Note: the PDK is modified. The flow below ran on IHP SG13G2 with a modified .lib file, in which the cells' delays, pin capacitances and power were randomly rescaled. The results are therefore not those of the original IHP SG13G2. The other PDK files (.lef, .gds, wire RC) are unchanged.

<file path="src/rtl/fifo_wptr_full_ext.sv">
`default_nettype none
// ============================================================================
//  Module   : fifo_wptr_full_ext
//  Purpose  : Write-domain pointer and status logic for an asynchronous FIFO.
//             Keeps the binary write pointer and a registered Gray copy for
//             the CDC path. Derives full, fill level and almost-full from the
//             synchronised Gray read pointer.
//  Ports    : WCLK, WRSTn (sync, active-low)   - clock / reset
//             WINC                             - write request
//             WQ2_RPTR   [PTR_W]               - Gray read ptr, in WCLK domain
//             WAFULL_LVL [PTR_W]               - almost-full threshold (words)
//             WOVF_CLR                         - clears sticky overflow
//             WADDR      [ADDR_W]              - RAM write address
//             WPTR       [PTR_W]               - registered Gray write ptr
//             WFULL, WAFULL                    - registered full / almost-full
//             WLEVEL     [PTR_W]               - registered fill level
//             WOVF                             - sticky overflow flag
//  Macro    : FIFO_WR_OVF_EN - builds the WOVF register and WOVF_CLR logic;
//             without it WOVF is tied low.
//  Revision : 1.0 - initial release
// ============================================================================
module fifo_wptr_full_ext #(
    parameter int DEPTH  = 16,
    parameter int ADDR_W = $clog2(DEPTH),
    parameter int PTR_W  = ADDR_W + 1
) (
    input  logic              WCLK,
    input  logic              WRSTn,
    input  logic              WINC,
    input  logic [PTR_W-1:0]  WQ2_RPTR,
    input  logic [PTR_W-1:0]  WAFULL_LVL,
    input  logic              WOVF_CLR,
    output logic [ADDR_W-1:0] WADDR,
    output logic [PTR_W-1:0]  WPTR,
    output logic              WFULL,
    output logic              WAFULL,
    output logic [PTR_W-1:0]  WLEVEL,
    output logic              WOVF
);

    logic [PTR_W-1:0] wbin_q,   wbin_d;
    logic [PTR_W-1:0] wptr_q,   wptr_d;
    logic [PTR_W-1:0] wlevel_q, wlevel_d;
    logic             wfull_q,  wfull_d;
    logic             wafull_q, wafull_d;

    logic             w_wr_ok;
    logic [PTR_W-1:0] w_rbin;

    // Gray-to-binary: each binary bit is the XOR of all Gray bits at or above it.
    always_comb begin
        w_rbin = '0;
        w_rbin[PTR_W-1] = WQ2_RPTR[PTR_W-1];
        for (int i = PTR_W - 2; i >= 0; i--) begin
            w_rbin[i] = w_rbin[i+1] ^ WQ2_RPTR[i];
        end
    end

    always_comb begin
        w_wr_ok  = WINC & ~wfull_q;
        wbin_d   = wbin_q + PTR_W'(w_wr_ok);
        wptr_d   = wbin_d ^ (wbin_d >> 1);
        wlevel_d = wbin_d - w_rbin;
        // Full when the next write pointer sits exactly one lap ahead of the
        // read pointer: in Gray code that is the top two bits inverted.
        wfull_d  = (wptr_d == {~WQ2_RPTR[PTR_W-1:PTR_W-2], WQ2_RPTR[PTR_W-3:0]});
        wafull_d = (wlevel_d >= WAFULL_LVL);
    end

    always_ff @(posedge WCLK) begin
        if (!WRSTn) begin
            wbin_q   <= '0;
            wptr_q   <= '0;
            wlevel_q <= '0;
            wfull_q  <= 1'b0;
            wafull_q <= 1'b0;
        end else begin
            wbin_q   <= wbin_d;
            wptr_q   <= wptr_d;
            wlevel_q <= wlevel_d;
            wfull_q  <= wfull_d;
            wafull_q <= wafull_d;
        end
    end

    assign WADDR  = wbin_q[ADDR_W-1:0];
    assign WPTR   = wptr_q;
    assign WFULL  = wfull_q;
    assign WAFULL = wafull_q;
    assign WLEVEL = wlevel_q;

`ifdef FIFO_WR_OVF_EN
    logic wovf_q, wovf_d;

    // A rejected write sets the flag; it beats a simultaneous clear.
    always_comb begin
        wovf_d = (WINC & wfull_q) | (wovf_q & ~WOVF_CLR);
    end

    always_ff @(posedge WCLK) begin
        if (!WRSTn) begin
            wovf_q <= 1'b0;
        end else begin
            wovf_q <= wovf_d;
        end
    end

    assign WOVF = wovf_q;
`else
    logic w_unused_ovf_clr;
    assign w_unused_ovf_clr = WOVF_CLR;
    assign WOVF = 1'b0;
`endif

endmodule
`default_nettype wire

</file>
<file path="config.mk">
export PLATFORM = ihp-sg13g2
export DESIGN_NAME = fifo_wptr_full_ext
export DESIGN_NICKNAME = d
export VERILOG_FILES = /design/src/rtl/fifo_wptr_full_ext.sv
export SDC_FILE = /design/constraint.sdc
export NUM_CORES = 1
export LEC_CHECK = 0
export CAP_MARGIN = 0
export CORE_MARGIN = 22
export CORE_UTILIZATION = 60
export DETAILED_ROUTE_END_ITERATION = 8
export DONT_BUFFER_PORTS = 1
export GPL_ROUTABILITY_DRIVEN = 0
export LIB_FILES = /design/modified/sg13g2_stdcell_typ_1p20V_25C.lib
export PLACE_DENSITY = 0.78
export SYNTH_ARGS = -nofsm -noshare
export SYNTH_HDL_FRONTEND = slang
export SYNTH_SLANG_ARGS = --single-unit
</file>
<file path="constraint.sdc">
create_clock -name WCLK -period 1.9 [get_ports WCLK]
set_input_delay 0.095 -clock WCLK [delete_from_list [all_inputs] [get_ports WCLK]]
set_output_delay 0.095 -clock WCLK [all_outputs]
set_load 0.02 [all_outputs]
</file>
<file path="ihp-sg13g2_excerpts/config.mk">
# From ihp-sg13g2/config.mk (excerpt)
# The design's config.mk overrides what is set with ?=.
export DONT_USE_CELLS += \
sg13g2_lgcp_1 \
sg13g2_sighold \
sg13g2_slgcp_1 \
sg13g2_dfrbp_2
export MIN_ROUTING_LAYER    ?= Metal2
export MAX_ROUTING_LAYER    ?= Metal5
</file>
<file path="ihp-sg13g2_excerpts/tech.lef">
# From ihp-sg13g2/lef/sg13g2_tech.lef (excerpt)
LAYER Metal1
  TYPE ROUTING ;
  DIRECTION HORIZONTAL ;
  PITCH 0.42 ;
  WIDTH 0.16 ;
END Metal1
LAYER Metal2
  TYPE ROUTING ;
  DIRECTION VERTICAL ;
  PITCH 0.48 ;
  WIDTH 0.20 ;
END Metal2
LAYER Metal3
  TYPE ROUTING ;
  DIRECTION HORIZONTAL ;
  PITCH 0.42 ;
  WIDTH 0.20 ;
END Metal3
LAYER Metal4
  TYPE ROUTING ;
  DIRECTION VERTICAL ;
  PITCH 0.48 ;
  WIDTH 0.20 ;
END Metal4
LAYER Metal5
  TYPE ROUTING ;
  DIRECTION HORIZONTAL ;
  PITCH 0.42 ;
  WIDTH 0.20 ;
END Metal5
# From ihp-sg13g2/lef/sg13g2_stdcell.lef (excerpt)
SITE CoreSite
  CLASS CORE ;
  SIZE 0.48 BY 3.78 ;
END CoreSite
</file>
<file path="ihp-sg13g2_excerpts/setRC.tcl">
# From ihp-sg13g2/setRC.tcl (excerpt)
# kohm/um and pF/um, for estimates until the routed wires are extracted.
set_layer_rc -layer Metal2 -resistance 2.53519E-03 -capacitance 1.69121E-04
set_layer_rc -layer Metal3 -resistance 1.54329E-03 -capacitance 1.82832E-04
set_layer_rc -layer Metal4 -resistance 6.31424E-04 -capacitance 1.66454E-04
set_layer_rc -layer Metal5 -resistance 6.84051E-04 -capacitance 8.57431E-05
set_wire_rc -signal -resistance 2.07259E-03 -capacitance 1.73072E-04
set_wire_rc -clock -resistance 2.48603E-03 -capacitance 1.44812E-04
</file>
<file path="ihp-sg13g2_excerpts/modified/cells.lib">
/* modified .lib (not the original values) */
/* Excerpt of the modified library that the flow read. It holds, for a selection of cell families,
   the type with the most instances after synthesis (run 1). Some cells of the worst setup path
   after synthesis (run 1) are included. Some of that path's arcs have their delay table, with only
   the index points near the path's slews and loads. Of an arc's conditions, only those that set its
   delay on the path are kept. The other tables are samples, cut to their first index points.
   Everything else is left out. */
/* /design/modified/sg13g2_stdcell_typ_1p20V_25C.lib (modified) */
library (sg13g2_stdcell_typ_1p20V_25C) {
  delay_model : table_lookup;
  capacitive_load_unit (1,pf);
  leakage_power_unit : "1pW";
  time_unit : "1ns";
  voltage_unit : "1V";
  nom_voltage : 1.2;
  power_lut_template (POWER_7x7ds1) {
    variable_1 : input_transition_time;
    variable_2 : total_output_net_capacitance;
  }
  lu_table_template (TIMING_DELAY_7x7ds1) {
    variable_1 : input_net_transition;
    variable_2 : total_output_net_capacitance;
  }
  power_lut_template (passive_POWER_7x1ds1) {
    variable_1 : input_transition_time;
  }
  cell (sg13g2_a21oi_1) {
    area : 9.072;
    cell_leakage_power : 107.608;
    pin (Y) {
      direction : "output";
      function : "!((A1*A2)+B1)";
      max_capacitance : 0.3;
    }
    pin (A1) {
      direction : "input";
      capacitance : 0.00322489;
    }
    pin (A2) {
      direction : "input";
      capacitance : 0.00326295;
    }
    pin (B1) {
      direction : "input";
      capacitance : 0.00307977;
    }
  }
  cell (sg13g2_a22oi_1) {
    area : 10.8486;
    pin (Y) {
      direction : "output";
      function : "!((A1*A2)+(B1*B2))";
      max_capacitance : 0.3;
      timing () {
        related_pin : "B1";
        timing_sense : negative_unate;
        timing_type : combinational;
        when : "(A1 * !A2)";
        cell_rise (TIMING_DELAY_7x7ds1) {
          index_1 ("0.0186, 0.0966");
          index_2 ("0.001, 0.0234");
          values ( \
            "0.0530213, 0.176035", \
            "0.081462, 0.209461" \
          );
        }
      }
    }
    pin (A1) {
      direction : "input";
      capacitance : 0.00332086;
    }
    pin (A2) {
      direction : "input";
      capacitance : 0.00331239;
    }
    pin (B1) {
      direction : "input";
      capacitance : 0.00325052;
    }
    pin (B2) {
      direction : "input";
      capacitance : 0.00322647;
    }
  }
  cell (sg13g2_and2_1) {
    area : 9.072;
    cell_leakage_power : 172.013;
    pin (X) {
      direction : "output";
      function : "(A*B)";
      max_capacitance : 0.3;
      timing () {
        related_pin : "A";
        timing_sense : positive_unate;
        timing_type : combinational;
        cell_rise (TIMING_DELAY_7x7ds1) {
          index_1 ("0.0186, 0.0966, 0.174");
          index_2 ("0.001, 0.0234, 0.039");
          values ( \
            "0.0616567, 0.125626, 0.16627", \
            "0.0915931, 0.156468, 0.197041", \
            "0.111238, 0.176881, 0.217665" \
          );
        }
      }
    }
    pin (A) {
      direction : "input";
      capacitance : 0.00221203;
    }
    pin (B) {
      direction : "input";
      capacitance : 0.00220642;
    }
  }
  cell (sg13g2_buf_1) {
    area : 7.2576;
    cell_leakage_power : 177.61;
    pin (X) {
      direction : "output";
      function : "A";
      max_capacitance : 0.3;
      timing () {
        related_pin : "A";
        timing_sense : positive_unate;
        timing_type : combinational;
        cell_rise (TIMING_DELAY_7x7ds1) {
          index_1 ("0.0966, 0.174, 0.3294");
          index_2 ("0.001, 0.0234, 0.039");
          values ( \
            "0.0755066, 0.135797, 0.175516", \
            "0.0944471, 0.155409, 0.195052", \
            "0.120946, 0.184461, 0.224029" \
          );
        }
      }
    }
    pin (A) {
      direction : "input";
      capacitance : 0.0028066;
    }
  }
  cell (sg13g2_dfrbpq_1) {
    area : 48.9888;
    cell_leakage_power : 536.042;
    pin (Q) {
      direction : "output";
      function : "IQ";
      max_capacitance : 0.3;
      timing () {
        related_pin : "CLK";
        timing_sense : non_unate;
        timing_type : rising_edge;
        cell_rise (TIMING_DELAY_7x7ds1) {
          index_1 ("0.0186, 0.0966");
          index_2 ("0.001, 0.0234, 0.039");
          values ( \
            "0.156312, 0.221556, 0.264872", \
            "0.193883, 0.259702, 0.303134" \
          );
        }
      }
    }
    pin (CLK) {
      direction : "input";
      capacitance : 0.00265889;
      internal_power () {
        rise_power (passive_POWER_7x1ds1) {
          index_1 ("0.0186, 0.0966, 0.174");
          values ( \
            "0.0107154, 0.0103407, 0.0103663" \
          );
        }
      }
    }
    pin (D) {
      direction : "input";
      capacitance : 0.00136284;
    }
    pin (RESET_B) {
      direction : "input";
      capacitance : 0.00488319;
    }
    ff (IQ,IQN) {
      clear : "RESET_B'";
      clocked_on : "CLK";
      next_state : "D";
    }
  }
  cell (sg13g2_inv_1) {
    area : 5.4432;
    cell_leakage_power : 115.296;
    pin (Y) {
      direction : "output";
      function : "!(A)";
      max_capacitance : 0.3;
      timing () {
        related_pin : "A";
        timing_sense : negative_unate;
        timing_type : combinational;
        cell_rise (TIMING_DELAY_7x7ds1) {
          index_1 ("0.0186, 0.0966, 0.174");
          index_2 ("0.001, 0.0234, 0.039");
          values ( \
            "0.0131614, 0.054334, 0.0820077", \
            "0.0254934, 0.0815226, 0.110299", \
            "0.031654, 0.103059, 0.135192" \
          );
        }
      }
    }
    pin (A) {
      direction : "input";
      capacitance : 0.00263805;
    }
  }
  cell (sg13g2_mux2_1) {
    area : 18.144;
    cell_leakage_power : 445.874;
    pin (X) {
      direction : "output";
      function : "(!S*A0)+(S*A1)";
      max_capacitance : 0.3;
      timing () {
        related_pin : "S";
        timing_sense : negative_unate;
        timing_type : combinational;
        when : "(A0 * !A1)";
        cell_fall (TIMING_DELAY_7x7ds1) {
          index_1 ("0.174, 0.3294");
          index_2 ("0.001, 0.0234");
          values ( \
            "0.15268, 0.204731", \
            "0.176788, 0.228913" \
          );
        }
      }
    }
    pin (A0) {
      direction : "input";
      capacitance : 0.00250249;
    }
    pin (A1) {
      direction : "input";
      capacitance : 0.00259615;
    }
    pin (S) {
      direction : "input";
      capacitance : 0.00454528;
    }
  }
  cell (sg13g2_nand3_1) {
    area : 9.072;
    cell_leakage_power : 129.905;
    pin (Y) {
      direction : "output";
      function : "!(A*B*C)";
      max_capacitance : 0.3;
      timing () {
        related_pin : "C";
        timing_sense : negative_unate;
        timing_type : combinational;
        cell_fall (TIMING_DELAY_7x7ds1) {
          index_1 ("0.0186, 0.0966");
          index_2 ("0.001, 0.0234");
          values ( \
            "0.050293, 0.169411", \
            "0.0729458, 0.196911" \
          );
        }
      }
    }
    pin (A) {
      direction : "input";
      capacitance : 0.00262059;
    }
    pin (B) {
      direction : "input";
      capacitance : 0.00273864;
    }
    pin (C) {
      direction : "input";
      capacitance : 0.00271104;
    }
  }
  cell (sg13g2_nor2_1) {
    area : 7.2576;
    cell_leakage_power : 110.288;
    pin (Y) {
      direction : "output";
      function : "!(A+B)";
      max_capacitance : 0.3;
      timing () {
        related_pin : "A";
        timing_sense : negative_unate;
        timing_type : combinational;
        cell_rise (TIMING_DELAY_7x7ds1) {
          index_1 ("0.0186, 0.0966, 0.174");
          index_2 ("0.001, 0.0234, 0.039");
          values ( \
            "0.0239103, 0.0985627, 0.149737", \
            "0.037398, 0.116303, 0.167649", \
            "0.0447268, 0.131782, 0.183783" \
          );
        }
      }
      internal_power () {
        related_pin : "B";
        rise_power (POWER_7x7ds1) {
          index_1 ("0.0186, 0.0966");
          index_2 ("0.001, 0.0234");
          values ( \
            "0.00161027, 0.00191146", \
            "0.00155014, 0.00172886" \
          );
        }
      }
    }
    pin (A) {
      direction : "input";
      capacitance : 0.00285824;
    }
    pin (B) {
      direction : "input";
      capacitance : 0.00274392;
    }
  }
  cell (sg13g2_o21ai_1) {
    area : 9.072;
    cell_leakage_power : 164.632;
    pin (Y) {
      direction : "output";
      function : "!((A1+A2)*B1)";
      max_capacitance : 0.3;
      timing () {
        related_pin : "A1";
        timing_sense : negative_unate;
        timing_type : combinational;
        cell_rise (TIMING_DELAY_7x7ds1) {
          index_1 ("0.0186, 0.0966, 0.174");
          index_2 ("0.001, 0.0234, 0.039");
          values ( \
            "0.0407733, 0.136412, 0.2019", \
            "0.0581625, 0.15618, 0.22184", \
            "0.0694692, 0.173097, 0.238997" \
          );
        }
      }
    }
    pin (A1) {
      direction : "input";
      capacitance : 0.00316926;
    }
    pin (A2) {
      direction : "input";
      capacitance : 0.00314016;
    }
    pin (B1) {
      direction : "input";
      capacitance : 0.00301705;
    }
  }
  cell (sg13g2_or3_2) {
    area : 14.5152;
    cell_leakage_power : 296.47;
    pin (X) {
      direction : "output";
      function : "(A+B+C)";
      max_capacitance : 0.6;
      timing () {
        related_pin : "A";
        timing_sense : positive_unate;
        timing_type : combinational;
        cell_rise (TIMING_DELAY_7x7ds1) {
          index_1 ("0.0186, 0.0966, 0.174");
          index_2 ("0.001, 0.0468, 0.078");
          values ( \
            "0.0603196, 0.119982, 0.155563", \
            "0.0957785, 0.156013, 0.191491", \
            "0.121183, 0.183061, 0.218436" \
          );
        }
      }
    }
    pin (A) {
      direction : "input";
      capacitance : 0.00250812;
    }
    pin (B) {
      direction : "input";
      capacitance : 0.00244589;
    }
    pin (C) {
      direction : "input";
      capacitance : 0.00232481;
    }
  }
  cell (sg13g2_tiehi) {
    area : 7.2576;
    cell_leakage_power : 69.6793;
    pin (L_HI) {
      direction : "output";
      function : "1";
    }
  }
  cell (sg13g2_xnor2_1) {
    area : 14.5152;
    cell_leakage_power : 270.726;
    pin (Y) {
      direction : "output";
      function : "!(A^B)";
      max_capacitance : 0.3;
      timing () {
        related_pin : "B";
        timing_sense : positive_unate;
        timing_type : combinational;
        when : "A";
        cell_fall (TIMING_DELAY_7x7ds1) {
          index_1 ("0.0186, 0.0966");
          index_2 ("0.001, 0.0234");
          values ( \
            "0.0625877, 0.141975", \
            "0.0904435, 0.17193" \
          );
        }
      }
      internal_power () {
        related_pin : "B";
        rise_power (POWER_7x7ds1) {
          index_1 ("0.0186, 0.0966");
          index_2 ("0.001, 0.0234, 0.039");
          values ( \
            "0.00803421, 0.00800082, 0.00781854", \
            "0.00769364, 0.00785287, 0.00781418" \
          );
        }
      }
    }
    pin (A) {
      direction : "input";
      capacitance : 0.00607153;
    }
    pin (B) {
      direction : "input";
      capacitance : 0.00549537;
    }
  }
}
</file>
The following results are with the modified .lib, not the original.
## After elaboration in Yosys (flattened, before gate mapping)

Index checks and enable logic that the tools add are counted.

| word-level totals | value |
|---|---|
| register bits | 17 |
| bits of input ports | 14 |
| output and inout bits | 17 |
| logic and storage cells | 17 |

| operators by class | value |
|---|---|
| add/sub/neg operators | 2 |
| $lt $le $gt $ge | 1 |
| eq/ne operators | 1 |
| bitwise gates (word level) | 8 |

Operators with widths:

| kind | number |
|---|---|
| 5-bit by 1-bit adder with 5-bit output | 1 |
| 5-bit equality test | 1 |
| 5-bit greater-or-equal comparator | 1 |
| 5-bit subtractor | 1 |
| 5-bit by 4-bit XOR with 5-bit output | 1 |
| 1-bit XOR | 4 |
| 2-bit NOT | 1 |
| 1-bit AND | 1 |
| 1-bit NOT | 1 |

## Depth between registers and ports, before layout

Gate-level depths: netlist (run 1).

| depth | value |
|---|---|
| depth in word-level cells | 6 |
| mapped depth | 10 |
| depth with buffers taken out | 9 |

## Worst setup path before layout (run 1)

OpenSTA, ideal clock, no wires.

| timing | value |
|---|---|
| path type | reg-to-reg |
| from | register wbin_q[0] |
| to | register wafull_q (netlist: WAFULL) |
| library setup time | 0.118 ns |
| data arrival time | 1.229 ns |
| required time | 1.782 ns |
| path slack | 0.553 ns |
| cell stages (with the launch flop) | 10 |
| path buffers | 1 |
| period minus slack after synthesis | 1.347 ns |
| path through | dfrbpq_1 -> buf_1 -> xnor2_1 -> mux2_1 -> a22oi_1 -> nand3_1 -> xnor2_1 -> a22oi_1 -> nand2_2 -> a21o_1 |

| between the ends | value |
|---|---|
| longest elaborated chain between the ends | 3 |

RTL lines:

| element | RTL line | RTL |
|---|---|---|
| start, declared | 41 | `logic [PTR_W-1:0] wbin_q, wbin_d;` |
| start signal, assigned | 78 | `wbin_q <= wbin_d;` |
| 5-bit by 1-bit adder with 5-bit output | 61 | `wbin_d = wbin_q + PTR_W'(w_wr_ok);` |
| 5-bit subtractor | 63 | `wlevel_d = wbin_d - w_rbin;` |
| 5-bit greater-or-equal comparator | 67 | `wafull_d = (wlevel_d >= WAFULL_LVL);` |
| end signal, assigned | 82 | `wafull_q <= wafull_d;` |
| end, declared | 45 | `logic wafull_q, wafull_d;` |

No other way between the ends.
A chain may end at the register's enable or synchronous reset.

## Worst setup path after layout (run 1)

Ends and elaborated chain as after synthesis.

## Use of the excerpt's cells after synthesis (run 1)

Cells by type:

| cell type | number | area (µm²) |
|---|---|---|
| xnor2_1 | 22 | 319.3 |
| nor2_1 | 22 | 159.7 |
| dfrbpq_1 | 16 | 783.8 |
| a21oi_1 | 14 | 127.0 |
| nand3_1 | 13 | 117.9 |
| o21ai_1 | 13 | 117.9 |
| inv_1 | 11 | 59.9 |
| and2_1 | 7 | 63.5 |
| buf_1 | 7 | 50.8 |
| mux2_1 | 5 | 90.7 |
| a22oi_1 | 3 | 32.5 |
| or3_2 | 1 | 14.5 |
| tiehi | 1 | 7.3 |
| other types (15) | 46 | 533.4 |
| total | 181 | 2,478.4 |

## Worst setup path after synthesis (run 1), arc by arc

OpenSTA, ideal clock, no wires.

| launch | value |
|---|---|
| path type | reg-to-reg |
| clock arrival at the launching flip-flop | 0.0000 ns |

Arc by arc:

| cell type | timing arc | transitions | input slew (ns) | fanout | load capacitance (pF) | arc delay (ns) |
|---|---|---|---|---|---|---|
| dfrbpq_1 | CLK to Q | rise to rise | 0.0000 | 3 | 0.0251 | 0.2171 |
| buf_1 | A to X | rise to rise | 0.1098 | 10 | 0.0309 | 0.1582 |
| xnor2_1 | A to Y | rise to rise | 0.1222 | 6 | 0.0214 | 0.1872 |
| mux2_1 | S to X | rise to fall | 0.1805 | 1 | 0.0033 | 0.1589 |
| a22oi_1 | A2 to Y | fall to rise | 0.0294 | 1 | 0.0028 | 0.0709 |
| nand3_1 | C to Y | rise to fall | 0.0723 | 1 | 0.0055 | 0.0903 |
| xnor2_1 | B to Y | fall to fall | 0.0637 | 3 | 0.0082 | 0.1047 |
| a22oi_1 | B1 to Y | fall to rise | 0.0607 | 1 | 0.0054 | 0.0932 |
| nand2_2 | B to Y | rise to fall | 0.0840 | 1 | 0.0030 | 0.0512 |
| a21o_1 | A2 to X | fall to fall | 0.0255 | 1 | 0.0014 | 0.0971 |

| at the end point | value |
|---|---|
| data arrival time | 1.2288 ns |
| required time | 1.7818 ns |
| path slack | 0.5530 ns |

The following results are with the modified .lib, not the original.
==> out/results.txt, run 1 <==
CP startpoint kind -> register
Rel. slew slack -> 0.872
RSZ-0062 raised after global routing -> no
clock sinks -> 16
DP Wirelength -> 3800 um
top cell type's share of synthesized area -> 0.316
largest net degree at the start of global routing -> 11
H-tree Lvls -> 2
cts bufs inserted -> 5
detailed-routed wire length on Metal4 -> 126 um
post-route DRC violation count -> 0
Rows -> 16
Place WS -> 323 ps
wire per inst -> 23.2 um
Port Buffer Count -> 0
maxcap violations -> 0
R2R depth -> 9
die width -> 108 um
CP Data Required Time -> 1950 ps
number of diodes -> 0
FF-to-FF End -> WAFULL
max-fanout violation count -> 0
GRT overflow -> 0
CP Max Fanout -> 7
CTS clk-pin slew, worst paths -> 50 ps
Final min period -> 1630 ps
Worst Path Arrival -> 1670 ps
Syn Area/Cell -> 13.7 um^2
initial antenna violation count -> 0
Clock Skew -> 8.58 ps
area leader, netlist -> dfrbpq_1
R2R Setup Slk -> 270 ps
Tapcells -> 0
post-CTS setup buffers -> 0
Tot GR Track Use -> 0.0575
Least-Margin Pin Slew -> 322 ps
vias in the first global route -> 1210
area grow syn2layout -> 8.42%
via count -> 1257
synthesized cell area -> 2480 um^2
CTS tree -> built
max layer used -> Metal4
Vert. Die Dim -> 108 um
Power Density -> 304 nW/um^2
commonest cells after routing, fill and taps aside -> xnor2_1, nor2_1, dfrbpq_1, tiehi, a21oi_1
Max Fclk -> 614 MHz
worst setup path endpoint -> WAFULL
post-route clock period utilization -> 0.857
reg2reg start -> wbin_q[0]
Setup crit end kind -> register
cell count after synthesis -> 181
Max IR drop VDD -> 1020 uV
Post-Route Setup TNS -> 0 ps
Synth area leaders -> dfrbpq_1, xnor2_1, nor2_1
Post-Route WL -> 4790 um
antenna-violating nets left -> 0
post-CTS sizing -> 0
sequential area share after synthesis -> 0.316
Slew Limit Fails -> 0
simple-gate share of the synthesized area -> 0.256
mux cell area share after synthesis -> 0.0688
slack of the critical path -> 272 ps
Initial Util -> 0.642
leakage -> 105 nW
DR WL Metal3 -> 2210 um
initial DRC count -> 76
Compound-Gate Fraction of Synth Area -> 0.150
FF+latch count, synth -> 16
worst setup path start -> wbin_q[0]
Initial DRT Pass Iterations -> 4
xor/xnor cell area share of the yosys netlist -> 0.158
first-pass GRT wire length -> 7670 um
Hold WC Path Type -> in -> reg
distinct cell type count after synthesis -> 28
CP Class -> reg -> reg
proportion of layout cells with a drive suffix above 1 -> 0.0631
Final Setup Violations -> 0
root buffer cell -> buf_2
CTS Buffer Depth -> 2
Layout Nets -> 222
Metal2 wire length -> 2450 um
die area -> 11700 um^2
Yosys warnings -> 1
Vias/cell -> 6.10
status -> finished, final reports clean
Final Hold Fails -> 0
Core Area -> 3860 um^2
Worst-Skew Late Latency -> 170 ps
Ports -> 31
main combinational cell family by area after synthesis -> simple AND/OR/NAND/NOR gates
==> synth_stat cells <==
| cell | count |
|---|---|
| buf_1 | 7 |
| a221oi_1 | 3 |
| or3_2 | 1 |
| nand2_1 | 10 |
| nand4_1 | 3 |
| nand2_2 | 2 |
| nand3_1 | 13 |
| dfrbpq_1 | 16 |
| and3_1 | 2 |
| and4_1 | 1 |
| o21ai_1 | 13 |
| nor2b_1 | 3 |
| a22oi_1 | 3 |
| nor3_2 | 1 |
| xnor2_1 | 22 |
| mux2_2 | 4 |
| and2_1 | 7 |
| inv_1 | 11 |
| tielo | 1 |
| nand2b_1 | 3 |
| or4_1 | 1 |
| a21oi_1 | 14 |
| xor2_1 | 5 |
| mux2_1 | 5 |
| tiehi | 1 |
| nor3_1 | 3 |
| a21o_1 | 4 |
| nor2_1 | 22 |
==> kinds of logic after synthesis <==
group | after synthesis
flip-flops | 16
XOR/XNOR | 27
AND/OR/NAND/NOR | 72
other | 2
buffers and inverters | 18
multiplexers | 9
AO/OA/AOI/OAI | 37
==> registers in the layout, indices dropped and copies added, names as in the netlist <==
register and cells:
WAFULL 1, WLEVEL 5, WPTR 4, WFULL 1
wbin_q 5
==> critical path, cell delays in order, from the launching register on <==
cell,delay (ps)
dfrbpq_1,310
buf_1,170
xnor2_1,220
mux2_1,170
a22oi_1,90
nand3_1,130
xnor2_1,140
a22oi_1,120
nand2_2,60
a21o_1,100
==> routing by layer <==
layer | up-vias | GRT usage
Metal3 | 31 | 0.0887
Metal5 | - | 0
Metal1 | 662 | -
Metal2 | 564 | 0.149
Metal4 | 0 | 0
==> worst min-delay path by stage <==
stage	startpoint	endpoint	slack [ps]	cells past startpoint
2_1_floorplan	WRSTn	WFULL	170	2
3_3_place_gp	WRSTn	WFULL	170	2
3_5_place_dp	WRSTn	WFULL	170	2
4_1_cts	WRSTn	WLEVEL[3]	3	1
5_1_grt	WRSTn	WLEVEL[2]	10	1
6_report	WRSTn	WPTR[1]	20	1
==> through the flow <==
step	std cells	utilization	hold slack (ps)	area, um^2	power [mW]
5_1_grt	206	0.696	9.52	2690	0.856
3_5_place_dp	199	0.676	173	2610	0.703
3_3_place_gp	199	0.676	174	2610	0.695
4_1_cts	205	0.692	3.29	2670	0.815
6_report	206	0.696	16.7	2690	0.817
2_1_floorplan	196	-	165	2590	0.667
==> power by group <==
part / total, mW / switching (mW) / internal (mW)
Combinational: 0.200 / 0.110 / 0.0904
Sequential: 0.503 / 0.0259 / 0.477
Clock: 0.114 / 0.0705 / 0.0432
Total: 0.817 / 0.206 / 0.611
==> repair_timing <==
item	CTS	global route
hold buffers	1	1
endpoints found under the hold margin	1	2
setup endpoints to repair	0	0
==> final cells by class <==
| type | instances | area (um^2) |
|---|---|---|
| multi-input cells | 145 | 1570 |
| clock buffers | 5 | 45.4 |
| inverters | 11 | 59.9 |
| tie cells | 17 | 123 |
| flip-flops and latches | 16 | 784 |
| fillers | 193 | 1170 |
| repair buffers | 12 | 105 |
No activity file was read; power rests on OpenSTA's default activity.
==> inputs of run 2 (changes only) <==
Settings changed: ABC_AREA set to 1, CORE_AREA set to 22 22 85 88, CORE_MARGIN 22 to not set, CORE_UTILIZATION 60 to not set, DIE_AREA set to 0 0 107 110, PLACE_DENSITY 0.78 to 0.69.
The following results are with the modified .lib, not the original.
==> run 2 against run 1 <==
Against the previous run: global-route usage down 1.4 points; critical path type unchanged; clock power about the same; count of clock-buffer cells in the layout unchanged; largest power group unchanged; sequential cell count unchanged.
==> out/results.txt, run 2 <==
proportion of layout cells with a drive suffix above 1 -> 0.220 (+0.157)
initial antenna violation count -> 0 (unchanged)
Metal2 wire length -> 1830 um (-25%)
DR WL Metal3 -> 1410 um (-36%)
CP Data Required Time -> 1970 ps (+20 ps)
largest net degree at the start of global routing -> 9 (-2)
status -> finished, final reports clean
Hold WC Path Type -> in -> reg
Worst-Skew Late Latency -> 170 ps (about the same)
Synth area leaders -> dfrbpq_1, nor2_1, nor3_1
post-CTS sizing -> 0 (unchanged)
Rel. slew slack -> 0.937 (+0.0658)
Least-Margin Pin Slew -> 157 ps (-165 ps)
Hold WS -> 58.9 ps (+42.1 ps)
Initial DRT Pass Iterations -> 4 (unchanged)
synthesized cell area -> 1990 um^2 (-20%)
root buffer cell -> buf_2
detailed-routed wire length on Metal4 -> 47 um (-63%)
Yosys warnings -> 1 (unchanged)
initial DRC count -> 36 (-53%)
most frequent cells after synthesis -> nor2_1, inv_1, nor3_1
CTS clk-pin slew, worst paths -> 50 ps (about the same)
maxcap violations -> 0 (unchanged)
Post-CTS Hold Fix Bufs -> 1 (unchanged)
RSZ-0062 raised after global routing -> no
slack of the critical path -> 843 ps (+571 ps)
CTS tree -> built
leading cell type in the layout, fill and taps excluded -> nor2_1
Final Setup Violations -> 0 (unchanged)
Layout Nets -> 189 (-15%)
Max Fclk -> 946 MHz (+54%)
Syn Area/Cell -> 13.1 um^2 (-4.3%)
Slew Limit Fails -> 0 (unchanged)
CP Class -> reg -> reg
Max IR drop VDD -> 1740 uV (+71%)
Final min period -> 1060 ps (-571 ps)
antenna-violating nets left -> 0 (unchanged)
die area -> 11800 um^2 (+0.41%)
first-pass GRT wire length -> 5420 um (-29%)
area leader, netlist -> dfrbpq_1
dominant synthesized flop cell -> dfrbpq_1
post-route DRC violation count -> 0 (unchanged)
most numerous cell in the Yosys netlist -> nor2_1
DP Wirelength -> 2810 um (-26%)
distinct cell type count after synthesis -> 18 (-36%)
die width -> 107 um (-1.2%)
Port Buffer Count -> 0 (unchanged)
cell count after synthesis -> 152 (-16%)
Final Hold Fails -> 0 (unchanged)
area grow syn2layout -> 9.02%
Clock Skew -> 9.14 ps (+0.560 ps)
Tot GR Track Use -> 0.0437 (-0.0138)
Core Area -> 4040 um^2 (+4.7%)
Vias/cell -> 4.84 (-21%)
max-fanout violation count -> 0 (unchanged)
post-CTS setup buffers -> 0 (unchanged)
clock sinks -> 16 (unchanged)
FF+latch count, synth -> 16 (unchanged)
vias in the first global route -> 861 (-29%)
leakage -> 146 nW (+39%)
Ports -> 31 (unchanged)
Vert. Die Dim -> 110 um (+1.6%)
CP Cell Sequence -> inv_2 > nor3_2 > nand2_2 > nor3_2 > xnor2_1 > xnor2_1 > inv_2 > nor3_2 > nor3_1 > nor2_2 > nor2_2
CP Max Fanout -> 3 (-4)
Worst Path Arrival -> 1120 ps (-550 ps)
commonest cells after routing, fill and taps aside -> nor2_1, inv_1, nor3_1
wire per inst -> 19.0 um (-18%)
post-route clock period utilization -> 0.556 (-0.300)
Post-Route Setup TNS -> 0 ps (unchanged)
Crit path largest cell delay -> 260 ps (-50 ps)
most used cell, CP -> nor3_2
sequential area share after synthesis -> 0.393 (+0.0772)
H-tree Lvls -> 2 (unchanged)
R2R depth -> 11 (+2)
Rows -> 17 (+1)
cts bufs inserted -> 5 (unchanged)
number of diodes -> 0 (unchanged)
via count -> 838 (-33%)
top cell type's share of synthesized area -> 0.393 (+0.0772)
CP startpoint kind -> register
Post-Route WL -> 3290 um (-31%)
CTS Buffer Depth -> 2 (unchanged)
Slowest-stage cell, CP -> dfrbpq_1
Setup crit end kind -> register
Hold Path Cell Cnt -> 2 (+1)
Tapcells -> 0 (unchanged)
Power Density -> 332 nW/um^2 (+9.1%)
Place WS -> 852 ps (+529 ps)
GRT overflow -> 0 (unchanged)
post-layout util -> 0.537 (-0.158)
max layer used -> Metal4
Initial Util -> 0.493 (-0.149)
## run 2: layer usage
layer   vias up  track usage
Metal5        -            0
Metal4        0            0
Metal3        7       0.0710
Metal2      330        0.107
Metal1      501            -
## run 2: worst paths after layout
check	startpoint	to	slack, ps
hold / removal	WRSTn	WLEVEL[2]	60
setup / recovery	wbin_q[0]	WAFULL	840
hold reg to reg	wbin_q[1]	wbin_q[1]	400
setup reg to reg	wbin_q[0]	WAFULL	840
## run 2: report_power, final
| group | total, mW | switching (mW) | internal, mW |
|---|---|---|---|
| Clock | 0.114 | 0.0709 | 0.0432 |
| Sequential | 0.491 | 0.0213 | 0.470 |
| Combinational | 0.116 | 0.0719 | 0.0437 |
| Total | 0.721 | 0.164 | 0.557 |
## run 2: logic make-up after synthesis
group,share of synthesized area
other,0.00729
AOI/OAI and AO/OA,0.0182
and+or+nand+nor,0.432
xor gates and xnor gates,0.0583
DFF,0.393
buffers and inverters,0.0911
## run 2: layout make-up
| type | count | area, um^2 |
|---|---|---|
| clock buffers | 5 | 45.4 |
| fillers | 254 | 1870 |
| inverters | 29 | 167 |
| multi-input cells | 103 | 1010 |
| flip-flops and latches | 16 | 784 |
| tie cells | 17 | 123 |
| repair buffers | 3 | 39.9 |
## run 2: stage by stage
step / power (mW) / std cells / cell area (um^2)
6_report: 0.721 / 173 / 2170
5_1_grt: 0.762 / 173 / 2170
4_1_cts: 0.730 / 172 / 2160
3_5_place_dp: 0.611 / 166 / 2090
3_3_place_gp: 0.608 / 166 / 2090
2_1_floorplan: 0.590 / 167 / 2100
## run 2: worst max-delay path, delay by kind of cell, from the launching register on
family,cells,cell delay [ps]
xor+xnor,2,270
simple gates,7,330
buf+inv,2,80
flops,1,260
